**src/rtl/maxpool2x2_stream_param.sv**
```systemverilog
// maxpool2x2_stream_param: streaming 2x2/stride-2 max-pool with valid/ready, frame markers and sof error.
// Define MAXPOOL_SIGNED_EN for two's-complement channel compares (unsigned otherwise).
module maxpool2x2_stream_param #(
  parameter int IMG_W = 24,
  parameter int IMG_H = 24,
  parameter int CH    = 3,
  parameter int DW    = 8
) (
  input  logic           clk,
  input  logic           rst,
  input  logic           in_valid,
  output logic           in_ready,
  input  logic           in_sof,
  input  logic [CH*DW-1:0] in_data,
  output logic           out_valid,
  input  logic           out_ready,
  output logic           out_last,
  output logic [CH*DW-1:0] out_data,
  output logic           sof_err
);
  localparam int CW = $clog2(IMG_W);
  localparam int RW = $clog2(IMG_H);
  localparam int AW = IMG_W > 2 ? $clog2(IMG_W / 2) : 1;
  logic [CW-1:0] col, ec;
  logic [RW-1:0] row, er;
  logic [AW-1:0] idx;
  logic [CH*DW-1:0] h_left, h, res, lb_rd;
  logic [CH*DW-1:0] lb [IMG_W/2];
  logic acc, bad_sof, col_end, row_end;
  assign in_ready = !out_valid || out_ready;
  assign acc = in_valid && in_ready;
  assign bad_sof = acc && in_sof && (col != '0 || row != '0);
  // a misplaced sof restarts the frame: the beat is treated as pixel (0,0)
  assign ec = bad_sof ? '0 : col;
  assign er = bad_sof ? '0 : row;
  assign col_end = ec == CW'(IMG_W - 1);
  assign row_end = er == RW'(IMG_H - 1);
  assign idx = AW'(ec >> 1);
  assign lb_rd = lb[idx];
  genvar g;
  for (g = 0; g < CH; g = g + 1) begin : g_ch
    logic [DW-1:0] a, b, l, hm, rm;
    assign a = h_left[g*DW +: DW];
    assign b = in_data[g*DW +: DW];
    assign l = lb_rd[g*DW +: DW];
`ifdef MAXPOOL_SIGNED_EN
    assign hm = $signed(a) > $signed(b) ? a : b;
    assign rm = $signed(l) > $signed(hm) ? l : hm;
`else
    assign hm = a > b ? a : b;
    assign rm = l > hm ? l : hm;
`endif
    assign h[g*DW +: DW] = hm;
    assign res[g*DW +: DW] = rm;
  end
  always_ff @(posedge clk) begin
    if (rst) begin
      col <= '0;
      row <= '0;
      h_left <= '0;
      out_valid <= 1'b0;
      out_last <= 1'b0;
      out_data <= '0;
      sof_err <= 1'b0;
    end else begin
      sof_err <= bad_sof;
      if (acc) begin
        col <= col_end ? '0 : ec + 1'b1;
        row <= col_end ? (row_end ? '0 : er + 1'b1) : er;
        if (!ec[0]) h_left <= in_data;
      end
      if (acc && ec[0] && er[0]) begin
        out_valid <= 1'b1;
        out_data <= res;
        out_last <= col_end && row_end;
      end else if (out_ready) out_valid <= 1'b0;
    end
  end
  // row 0 always rewrites every entry before row 1 reads it, so no reset needed
  always_ff @(posedge clk)
    if (acc && ec[0] && !er[0]) lb[idx] <= h;
endmodule

```
**config.mk**
```make
export PLATFORM = ihp-sg13g2
export DESIGN_NAME = maxpool2x2_stream_param
export DESIGN_NICKNAME = d
export VERILOG_FILES = /design/src/rtl/maxpool2x2_stream_param.sv
export SDC_FILE = /design/constraint.sdc
export NUM_CORES = 1
export LEC_CHECK = 0
export BUFFER_PORTS_ARGS = -buffer_cell sg13g2_buf_4
export CAP_MARGIN = 30
export CELL_PAD_IN_SITES_DETAIL_PLACEMENT = 2
export CELL_PAD_IN_SITES_GLOBAL_PLACEMENT = 2
export CORE_ASPECT_RATIO = 0.9
export CORE_MARGIN = 24
export CORE_UTILIZATION = 32
export CTS_CLUSTER_SIZE = 4
export DETAILED_ROUTE_END_ITERATION = 10
export PLACE_DENSITY_LB_ADDON = 0.1
export SKIP_LAST_GASP = 1
export SYNTH_ARGS = -nofsm -noshare
export SYNTH_HDL_FRONTEND = slang
export SYNTH_SLANG_ARGS = --single-unit
export TNS_END_PERCENT = 100
```
**constraint.sdc**
```tcl
create_clock -name clk -period 2.75 [get_ports clk]
set_input_delay 0.1375 -clock clk [delete_from_list [all_inputs] [get_ports clk]]
set_output_delay 0.1375 -clock clk [all_outputs]
set_load 0.05 [all_outputs]
```
==> results.md, run 1 <==
- CTS root buf: buf_16
- Worst path max stage delay: 0.25 ns
- Crit path cell chain: or2_1 > o21ai_1 > buf_8 > buf_4 > buf_8 > a22oi_1 > nand3_1 > a22oi_1 > o21ai_1 > buf_8 > xnor2_1 > nor4_2 > and3_1 > mux2_2 > buf_2 > o21ai_1 > nand3_1
- Routing usage on Metal2: 0.206
- Metal4 usage in global routing: 0.00105
- Setup crit start kind: flop
- Slew HR: 0.795
- Sw Share: 0.180
- Vias post-DR: 15,300
- # Taps: 0
- Pin count of the biggest net entering global routing: 17
- P_sw: between 2 and 3 mW
- Congestion Overflow GR: 0
- Dominant synthesized flop cell: dfrbpq_1
- Clk pin slew, worst setup/hold paths: 0.02 ns
- CP Max Fanout: 8
- IO Count: 57
- Power Density: 397 nW/um2
- WHS: 0.102 ns
- Detailed Route Iter0 Violations: slightly above 600
- Drt wl/cell: 32.0 um
- Max-slew violation count: 0
- Crit share post-route: 0.929
- Hold WC Path Type: in -> reg
- Max-fanout violation count: 1
- Setup CP Type: reg -> reg
- Final Worst Setup Slack: 0.197 ns
- Vias in the first global route: 16,900
- Seq/Total Area, Yosys: 0.542
- # clock sinks: 349
- Number of max-cap violations: 0
- WP data required: 2.95 ns
- Final ANT Viol Nets: 0
- Die footprint: 131,000 um2
- First-pass GRT wire length: roughly 130,000 um
- Final Setup Violations: 0
- I/O Buffers: 56
- Worst-path cell with the longest stage delay: dfrbpq_1
- Layout area overhead: 30.7%
- Metal4 wire length: 771 um
- Placed inst area: 35,600 um2
- Global Route Metal3 Usage: 0.133
- Synth Area per Inst: 15.9 um2
- Antenna fix cells: 0
- Maximum clock rate: about 0.39 GHz
- FP Rows: 78
- Bufs on Longest Clock Path: 3
- Internal power: 13.4 mW
- Syn Std Cell Area: 31,500 um2
- DRC violations left: 0
- Arr. time, crit path: ~2.8 ns
- Final net count: about 2,600
- H-tree levels: 4
- Max Clock Skew: 0.00745 ns
- GPL Wtd Cong: approximately 0.46
- TritonCTS clock tree: built
- Flops & latches, synth: 349
- Vias/cell: 5.84
- Die extent in y: roughly 350 um
- Core area: 97,500 um2
- Clock share of power: 0.497
- Final Hold Fails: 0
- Violated checks: fanout limit
- Clock latency on the worst-skew pair: 0.33 ns
- P_leak: 3720 nW
- Comb pwr share: 0.065
- Busiest grt layer: Metal2
- Clock buffer count from CTS: ~110
- Fin crit period: ~2.6 ns
- Worst Max-Slew Pin Slew: 0.515 ns
- Max VDD drop: 23,600 uV
- Detailed placer's ending HPWL: 63,400 um
- Syn Inst Count: ~2,000
- Die X: 379 um
- Final Cell Area: roughly 40,000 um2
- Metal2 wire length: 47,000 um
- Synth warn: 1
- GRT Util Overall: 0.0833
- DRT Wirelength: 83,800 um
- Metal3 wire length: 36,000 um
- DR pass1 iterations: 5
- Share of cells above drive strength 1: 0.0988
- Library cells used by synthesis: 36
- Run status: finished, violations left
- Initial Util: 0.324
- Setup crit end kind: flop
- Initial antenna violation count: 0
- Worst slack, placed: -0.143 ns
- Seq pwr share: 0.438
==> cell type report <==
cell class / count / area, um2
Tie cell: 349 / 2530
Clock buffer: 113 / 5130
Multi-Input combinational cell: 1388 / 12500
Fill cell: 6436 / 56300
Timing Repair Buffer: 364 / 3670
Sequential cell: 349 / 17100
Clock inverter: 2 / 12.7
Inverter: 56 / 310
==> registers in the layout, summed over array words and instances (netlist names) <==
name       count
lb           288
h_left        24
out_data      24
col            5
row            5
out_last       1
out_valid      1
sof_err        1
==> synthesized netlist by cell type, types with 13 or more instances <==
library cell	instances	area share
buf_8	13	0.0097
a21oi_1	216	0.062
dfrbpq_1	349	0.54
buf_1	134	0.031
nor2b_1	27	0.0078
nor2_1	184	0.042
buf_2	25	0.0072
mux2_1	30	0.017
a22oi_1	107	0.037
and2_1	17	0.0049
buf_4	13	0.0060
inv_1	55	0.0095
nand2_1	364	0.084
nand3_1	87	0.025
a221oi_1	23	0.011
nor3_1	17	0.0049
o21ai_1	211	0.061
nand2b_1	34	0.0098
==> final timing paths <==
| kind | startpoint | to | slack [ns] | depth (start not counted) |
|---|---|---|---|---|
| max | col[2] | out_data[12] | 0.20 | 17 |
| min | in_sof | col[3] | 0.10 | 3 |
| max reg2reg | col[2] | out_data[12] | 0.20 | 17 |
| min reg2reg | lb[11][10] | lb[11][10] | 0.28 | 2 |
==> worst max-delay path: cells and delay by family (launching register included) <==
kind,cells,cell delay [ns]
and+or+nand+nor,5,0.70
AOI/OAI and AO/OA,5,0.66
buffers and inverters,5,0.57
DFF,1,0.25
muxes,1,0.13
xor gates and xnor gates,1,0.11
==> timing repair <==
| item | CTS | global route |
|---|---|---|
| resized for setup | 1 | 11 |
| pin swaps | 0 | 10 |
| setup buffers | 0 | 8 |
| hold buffers | 24 | 0 |
| setup endpoints to repair | 7 | 19 |
| hold endpoints to repair | 24 | 0 |
==> cell families after synthesis <==
logic type,count (synthesis),synth area share
other cells,1,0.000230
simple gates,771,0.193
compound gates,568,0.175
mux,30,0.0173
flops,349,0.542
xor+xnor,19,0.00874
buf+inv,241,0.0636
==> power groups by stage <==
| stage | logic, mW | clock network [mW] | registers (mW) |
|---|---|---|---|
| final | 1.07 | 8.14 | 7.17 |
| after global routing | 1.19 | 8.48 | 7.18 |
| after CTS | 1.05 | 8.21 | 7.17 |
| after detailed placement | 1.02 | 0 | 7.22 |
| after global placement | 0.988 | 0 | 7.21 |
| after floorplan | 0.664 | 0 | 7.19 |
==> metrics by stage <==
step	power [mW]	util	setup TNS, ns	instances
CTS	16.4	0.422	0	2613
global route	16.8	0.423	-0.0747	2621
floorplan	7.86	-	0	2327
finish	16.4	0.423	0	2621
detailed placement	8.24	0.365	-0.900	2474
global placement	8.20	0.365	-0.491	2474
==> layer usage <==
layer	vias up	share of wire
Metal1	7969	-
Metal4	4	0.0092
Metal3	91	0.43
Metal2	7242	0.56
Metal5	-	0.00020
==> cells in the final DEF (no fill, tap or decap), drive strengths merged <==
| cell type | instances |
|---|---|
| buf | 453 |
| nand2 | 366 |
| tiehi | 349 |
| dfrbpq | 349 |
| a21oi | 220 |
| o21ai | 211 |
| nor2 | 185 |
| a22oi | 107 |
| nand3 | 87 |
| inv | 58 |
| nand2b | 34 |
| mux2 | 30 |
| nor2b | 28 |
| dlygate4sd3 | 24 |
| a221oi | 23 |
| and2 | 17 |
| nor3 | 17 |
| xor2 | 11 |
| nand4 | 11 |
| xnor2 | 8 |
| nor4 | 8 |
| a21o | 7 |
| or2 | 7 |
| nand3b | 4 |
| and3 | 2 |
| or4 | 2 |
| or3 | 2 |
| and4 | 1 |
(Power assumes the default switching activity.)
==> run 2, diff against run 1 <==
clock period = 2.8 ns   (was 2.75 ns; I/O delays follow)
==> run 2 against run 1 <==
- the flow still finishes with violations (fanout limit)
- clock power decreased by 2%
- non-clock buffer count decreased by 22
- critical path type unchanged
- setup slack improved by 0.052 ns
- via count decreased by 1.3%
- flip-flop and latch count unchanged
- final cell count decreased by 0.84%
- sequential share of layout area increased by 0.30 points
- worst hold slack got worse by 0.017 ns
- global-route usage decreased by 0.078 points
- critical path depth decreased by 1
- first-iteration DRC count decreased by 2.6%
==> results.md, run 2 (synthesized netlist as in run 1, its figures left out) <==
- Core area: ~98,000 um2
- Maximum clock rate: slightly below 0.4 GHz
- Fin crit period: 2.55 ns
- Vias post-DR: 15,100
- Worst R2R Path Depth: 16
- WHS Path Cells: 4
- Detailed Route Iter0 Violations: 596
- Final core occ: 0.420
- CP Max Fanout: 8
- Vias in the first global route: 16,800
- Max-fanout violation count: 1
- GRT Util Overall: 0.0825
- Commonest cells after routing, fill and taps aside: 364 x nand2_1, 349 x dfrbpq_1, 349 x tiehi
- CP Launch Point: col[1]
- Final Hold Fails: 0
- Vias/cell: 5.81
- Share of cells above drive strength 1: 0.0916
- Worst-path cell with the longest stage delay: a221oi_1
- Initial Util: 0.324
- # clock sinks: 349
- P_leak: between 3000 and 4000 nW
- Metal3 wire length: 36,000 um
- Drt wl/cell: around 32 um
- Die extent in y: 346 um
- First-pass GRT wire length: around 130,000 um
- I/O Buffers: 56
- Setup crit start kind: flop
- Pin count of the biggest net entering global routing: 17
- Max VDD drop: 20,400 uV
- Setup crit end kind: flop
- Commonest non-fill, non-tap cell in the layout: nand2_1
- Die footprint: about 130,000 um2
- FP Rows: between 70 and 80
- Hold WC Path Type: in -> reg
- Antenna fix cells: 0
- DRT Wirelength: 83,000 um
- Final ANT Viol Nets: 0
- Die X: 379 um
- Crit-path most repeated cell: a22oi_1
- GPL Wtd Cong: between 0.4 and 0.5
- Worst R2R Setup Slack: 0.25 ns
- Initial antenna violation count: 0
- H-tree levels: 4
- Power Density: between 300 and 400 nW/um2
- Levels on crit path: 16
- Biggest register: lb
- Number of flip-flops in the largest register: 288
- Setup CP Type: reg -> reg
- Max-slew violation count: 0
- TritonCTS clock tree: built
- Metal2 wire length: 46,200 um
- Metal4 wire length: approximately 770 um
- Crit path max-delay family: compound AO/OA/AOI/OAI gates
- Arr. time, crit path: 2.75 ns
- Layout area overhead: 29.7%
- Setup tns final: 0 ns
- Critical Path Sink: out_data[0]
- DRC violations left: 0
- R2R Path End: out_data[0]
- Final Setup Violations: 0
- HP Start: rst
- Number of buffers and inverters on the critical path: 4
- Worst Max-Slew Pin Slew: 0.517 ns
- Worst r2r src: col[1]
- Crit share post-route: 0.911
- Number of max-cap violations: 0
- Max Clock Skew: just over 0.01 ns
- WP data required: roughly 3.0 ns
- Crit path cell chain: buf_1 > nand2b_1 > a21oi_2 > buf_8 > buf_1 > a22oi_1 > nand2_1 > a22oi_1 > a221oi_1 > nor3_1 > o21ai_1 > a22oi_1 > nor4_2 > buf_8 > mux2_1 > o21ai_1
- Clock latency on the worst-skew pair: 0.34 ns
- Clk pin slew, worst setup/hold paths: 0.02 ns
- Detailed placer's ending HPWL: 63,700 um
- # Taps: 0
- Worst path max stage delay: around 0.24 ns
- IO Count: 57
- Violated checks: fanout limit
- Congestion Overflow GR: 0
- DR pass1 iterations: 4
- RSZ-0062 raised after global routing: false
- Run status: finished, violations left
- Final net count: 2,620
- Bufs on Longest Clock Path: 3
- Top flop regs: lb (288), h_left (24), out_data (24)
- CTS root buf: buf_16
- Slew HR: 0.794
- Clock buffer count from CTS: 105
run 2: cell types whose count changed in the layout (fill, tap and decap cells not counted):
cell | previous run | this run
nand2_1 | 363 | 364
buf_8 | 12 | 8
nor4_1 | 5 | 7
mux2_1 | 28 | 30
dfrbpq_1 | 348 | 349
nor4_2 | 3 | 1
buf_2 | 43 | 37
buf_4 | 74 | 69
buf_1 | 211 | 204
dfrbpq_2 | 1 | 0
mux2_2 | 2 | 0
nand2_2 | 3 | 2
run 2: how the worst min path moves through the flow:
stage | slack, ns | to
floorplan | 0.25 | h_left[0]
global placement | 0.27 | lb[3][13]
detailed placement | 0.28 | lb[1][0]
CTS | 0.04 | out_data[23]
global route | 0.08 | out_data[23]
finish | 0.08 | out_data[23]
run 2: what timing repair did:
item | 4_1_cts | 5_1_grt
hold buffers | 24 | 0
endpoints found under the hold margin | 24 | 0
setup buffers | 0 | 10
gates resized for setup | 0 | 9
setup endpoints to repair | 0 | 19
run 2: power breakdown:
| group | total [mW] | switching, mW | internal [mW] |
|---|---|---|---|
| Combinational | 1.01 | 0.644 | 0.368 |
| Clock | 8.00 | 2.16 | 5.83 |
| Sequential | 7.05 | 0.0697 | 6.98 |
| Total | 16.1 | 2.88 | 13.2 |
run 2: per-layer routing:
layer | vias up | GRT usage | part of all wire
Metal5 | - | 0 | 0
Metal2 | 7111 | 0.202 | 0.56
Metal1 | 7912 | - | -
Metal4 | 0 | 0.000540 | 0.0092
Metal3 | 90 | 0.133 | 0.43
run 2: cell type report:
cell class	count	area (um2)
clock buffers	113	5130
flip-flops and latches	349	17100
repair buffers	342	3400
multi-input cells	1388	12400
clock inverters	2	12.7
tie cells	349	2530
fillers	6424	56600
inverters	56	310
run 2: through the flow:
stage	instances	hold slack (ns)	instance area [um2]	total power, mW	worst slack, ns
floorplan	2327	0.246	34100	7.72	0.583
global placement	2450	0.272	35200	8.03	0.0337
detailed placement	2450	0.277	35200	8.05	0.0262
CTS	2589	0.0354	40800	16.1	0.0115
global route	2599	0.0752	40900	16.5	0.00457
finish	2599	0.0849	40900	16.1	0.248
run 2: worst register-to-register path: stages (launching register included):
cell,delay (ns)
dfrbpq_1,0.22
buf_1,0.15
nand2b_1,0.14
a21oi_2,0.18
buf_8,0.14
buf_1,0.20
a22oi_1,0.12
nand2_1,0.06
a22oi_1,0.10
a221oi_1,0.24
nor3_1,0.08
o21ai_1,0.16
a22oi_1,0.12
nor4_2,0.19
buf_8,0.13
mux2_1,0.16
o21ai_1,0.04
==> run 3, diff against run 2 <==
ABC_AREA = 1   (was not set)
CORE_UTILIZATION = 42   (was 32)
==> run 3 against run 2 <==
- final cell count rose by 6.2%
- setup slack got worse by 0.051 ns
- the run still ends with fanout limit unresolved
- non-clock buffer count fell by 29
- largest power group unchanged
- clock power fell by 0.5%
==> results.md, run 3 <==
- Global Route Metal3 Usage: 0.167
- Total power: 17.7 mW
- Vias post-DR: 15,900
- Number of max-cap violations: 0
- Violated checks: fanout limit
- IO Count: 57
- Run status: finished, violations left
- # Taps: 0
- Final Worst Setup Slack: 0.198 ns
- Maximum clock rate: a little under 0.4 GHz
- CTS root buf: buf_16
- Bufs on Longest Clock Path: 3
- I/O Buffers: 56
- Max VDD drop: roughly 9400 uV
- H-tree levels: 4
- Top flop regs: lb (288), h_left (24), out_data (24)
- Worst R2R Path Depth: 24
- Arr. time, crit path: 2.80 ns
- CP Max Fanout: 8
- Share of cells above drive strength 1: 0.112
- Setup crit start kind: flop
- Initial antenna violation count: 0
- WP data required: 3.00 ns
- Synth Area per Inst: 15.4 um2
- Max Clock Skew: 0.00936 ns
- Dominant synthesized flop cell: dfrbpq_1
- Worst slack, placed: 0.0752 ns
- Pin count of the biggest net entering global routing: 17
- Vias in the first global route: 17,500
- Largest cells by area after synthesis: dfrbpq_1 51%, nand2_1 11%, o21ai_1 6.9%, a21oi_1 5.4%, nor2_1 3.7%
- Seq/Total Area, Yosys: 0.511
- Max-slew violation count: 0
- DRT Wirelength: 86,300 um
- Initial Util: 0.425
- First-pass GRT wire length: 132,000 um
- Flops & latches, synth: 349
- Die extent in y: 316 um
- Fin crit period: around 2.6 ns
- WHS Path Cells: 3
- Setup CP Type: reg -> reg
- Library cells used by synthesis: 34
- Syn Std Cell Area: between 30,000 and 40,000 um2
- Congestion Overflow GR: 0
- DR pass1 iterations: 5
- Metal4 usage in global routing: 0.000508
- Layout area overhead: 24.3%
- Synth cell count leaders: 509 x nand2_1, 349 x dfrbpq_1, 254 x o21ai_1
- Detailed placer's ending HPWL: around 64,000 um
- Clock latency on the worst-skew pair: 0.33 ns
- Die X: 345 um
- Top-count cell post-synth: nand2_1
- Final ANT Viol Nets: 0
- Final Setup Violations: 0
- Worst Max-Slew Pin Slew: 0.476 ns
- Vias/cell: 5.76
- DRC violations left: 0
- Power Density: 427 nW/um2
- TritonCTS clock tree: built
- Commonest cells after routing, fill and taps aside: 506 x nand2_1, 349 x dfrbpq_1, 349 x tiehi
- Slew HR: 0.810
- # clock sinks: roughly 350
- Syn Inst Count: 2,174
- Commonest non-fill, non-tap cell in the layout: nand2_1
- Core area: 78,600 um2
- Routing usage on Metal2: 0.258
- Detailed Route Iter0 Violations: 660
- Drt wl/cell: roughly 31 um
- Final Hold Fails: 0
- GRT Util Overall: 0.104
- Synth warn: 1
- P_leak: 2540 nW
- Setup crit end kind: flop
- FP Rows: 70
- Number of flip-flops in the largest register: roughly 290
- Die footprint: about 110,000 um2
- Final net count: 2,780
- Clock buffer count from CTS: 105
- GPL Wtd Cong: 0.453
- Crit share post-route: 0.929
- Max-fanout violation count: 1
- Biggest register: lb
- Clk pin slew, worst setup/hold paths: 0.02 ns
- Busiest grt layer: Metal2
- Antenna fix cells: 0
- Yosys top cell area share: 0.511
- Hold WC Path Type: in -> reg
- Cell accounting for the most synthesized area: dfrbpq_1
==> run 3: path summary, 6_finish.rpt <==
kind	from	endpoint	slack (ns)
worst max register to register	out_valid	out_data[17]	0.20
worst min register to register	lb[3][16]	lb[3][16]	0.29
worst min-delay path	in_data[13]	h_left[13]	0.06
worst max-delay path	out_valid	out_data[17]	0.20
==> run 3: cell families after synthesis <==
family,share of synthesized area
compound gates,0.149
xor+xnor,0.00391
buf+inv,0.0965
flops,0.511
other cells,0.000217
simple gates,0.238
==> run 3: critical path, stage by stage (launching register included) <==
cell and delay [ns]:
dfrbpq_1 0.19, nand2_2 0.07, nand3_1 0.22, buf_1 0.12
nand3_1 0.06, buf_8 0.11, buf_1 0.15, buf_2 0.19
buf_1 0.11, nor2b_1 0.04, nor2_1 0.09, nand2_1 0.06
nand2_1 0.05, nand3_1 0.09, nand2_1 0.07, nand2_1 0.09
nor2_2 0.09, nand2_1 0.08, nand2_1 0.05, nand2_2 0.05
nand2_2 0.08, nand2_2 0.17, nand2_2 0.05, nand3_1 0.12
a21oi_2 0.07
==> run 3: what timing repair did <==
action,4_1_cts,5_1_grt
endpoints found under the setup margin,0,56
hold buffers,17,1
endpoints found under the hold margin,17,1
setup buffers,0,14
resized for setup,0,9
==> run 3: final cells by class <==
cell class	instances	area [um2]
Timing Repair Buffer	313	3040
Sequential cell	349	17100
Clock buffer	113	5130
Fill cell	4889	37100
Multi-Input combinational cell	1535	13100
Inverter	98	619
Clock inverter	2	12.7
Tie cell	349	2530
==> run 3: where the power goes <==
part	total (mW)	switching (mW)	internal, mW
logic	1.94	1.24	0.697
clock network	7.96	2.13	5.83
registers	7.84	0.228	7.61
==> run 3: layer usage <==
layer | wire length [um] | share of wire | vias to the layer above
Metal1 | - | - | 8181
Metal2 | 47600 | 0.55 | 7594
Metal3 | 37800 | 0.44 | 126
Metal4 | 906 | 0.010 | 0
Metal5 | 0 | 0 | -
==> run 3: stage by stage <==
stage / cells / TNS, ns / hold slack (ns) / utilization / instance area, um2
after floorplan: 2522 / 0 / 0.265 / - / 36000
after global placement: 2612 / 0 / 0.276 / 0.457 / 36000
after detailed placement: 2612 / 0 / 0.280 / 0.457 / 36000
after CTS: 2744 / 0 / 0.00840 / 0.526 / 41400
after global routing: 2759 / -0.405 / 0.000174 / 0.529 / 41600
final: 2759 / 0 / 0.0591 / 0.529 / 41600
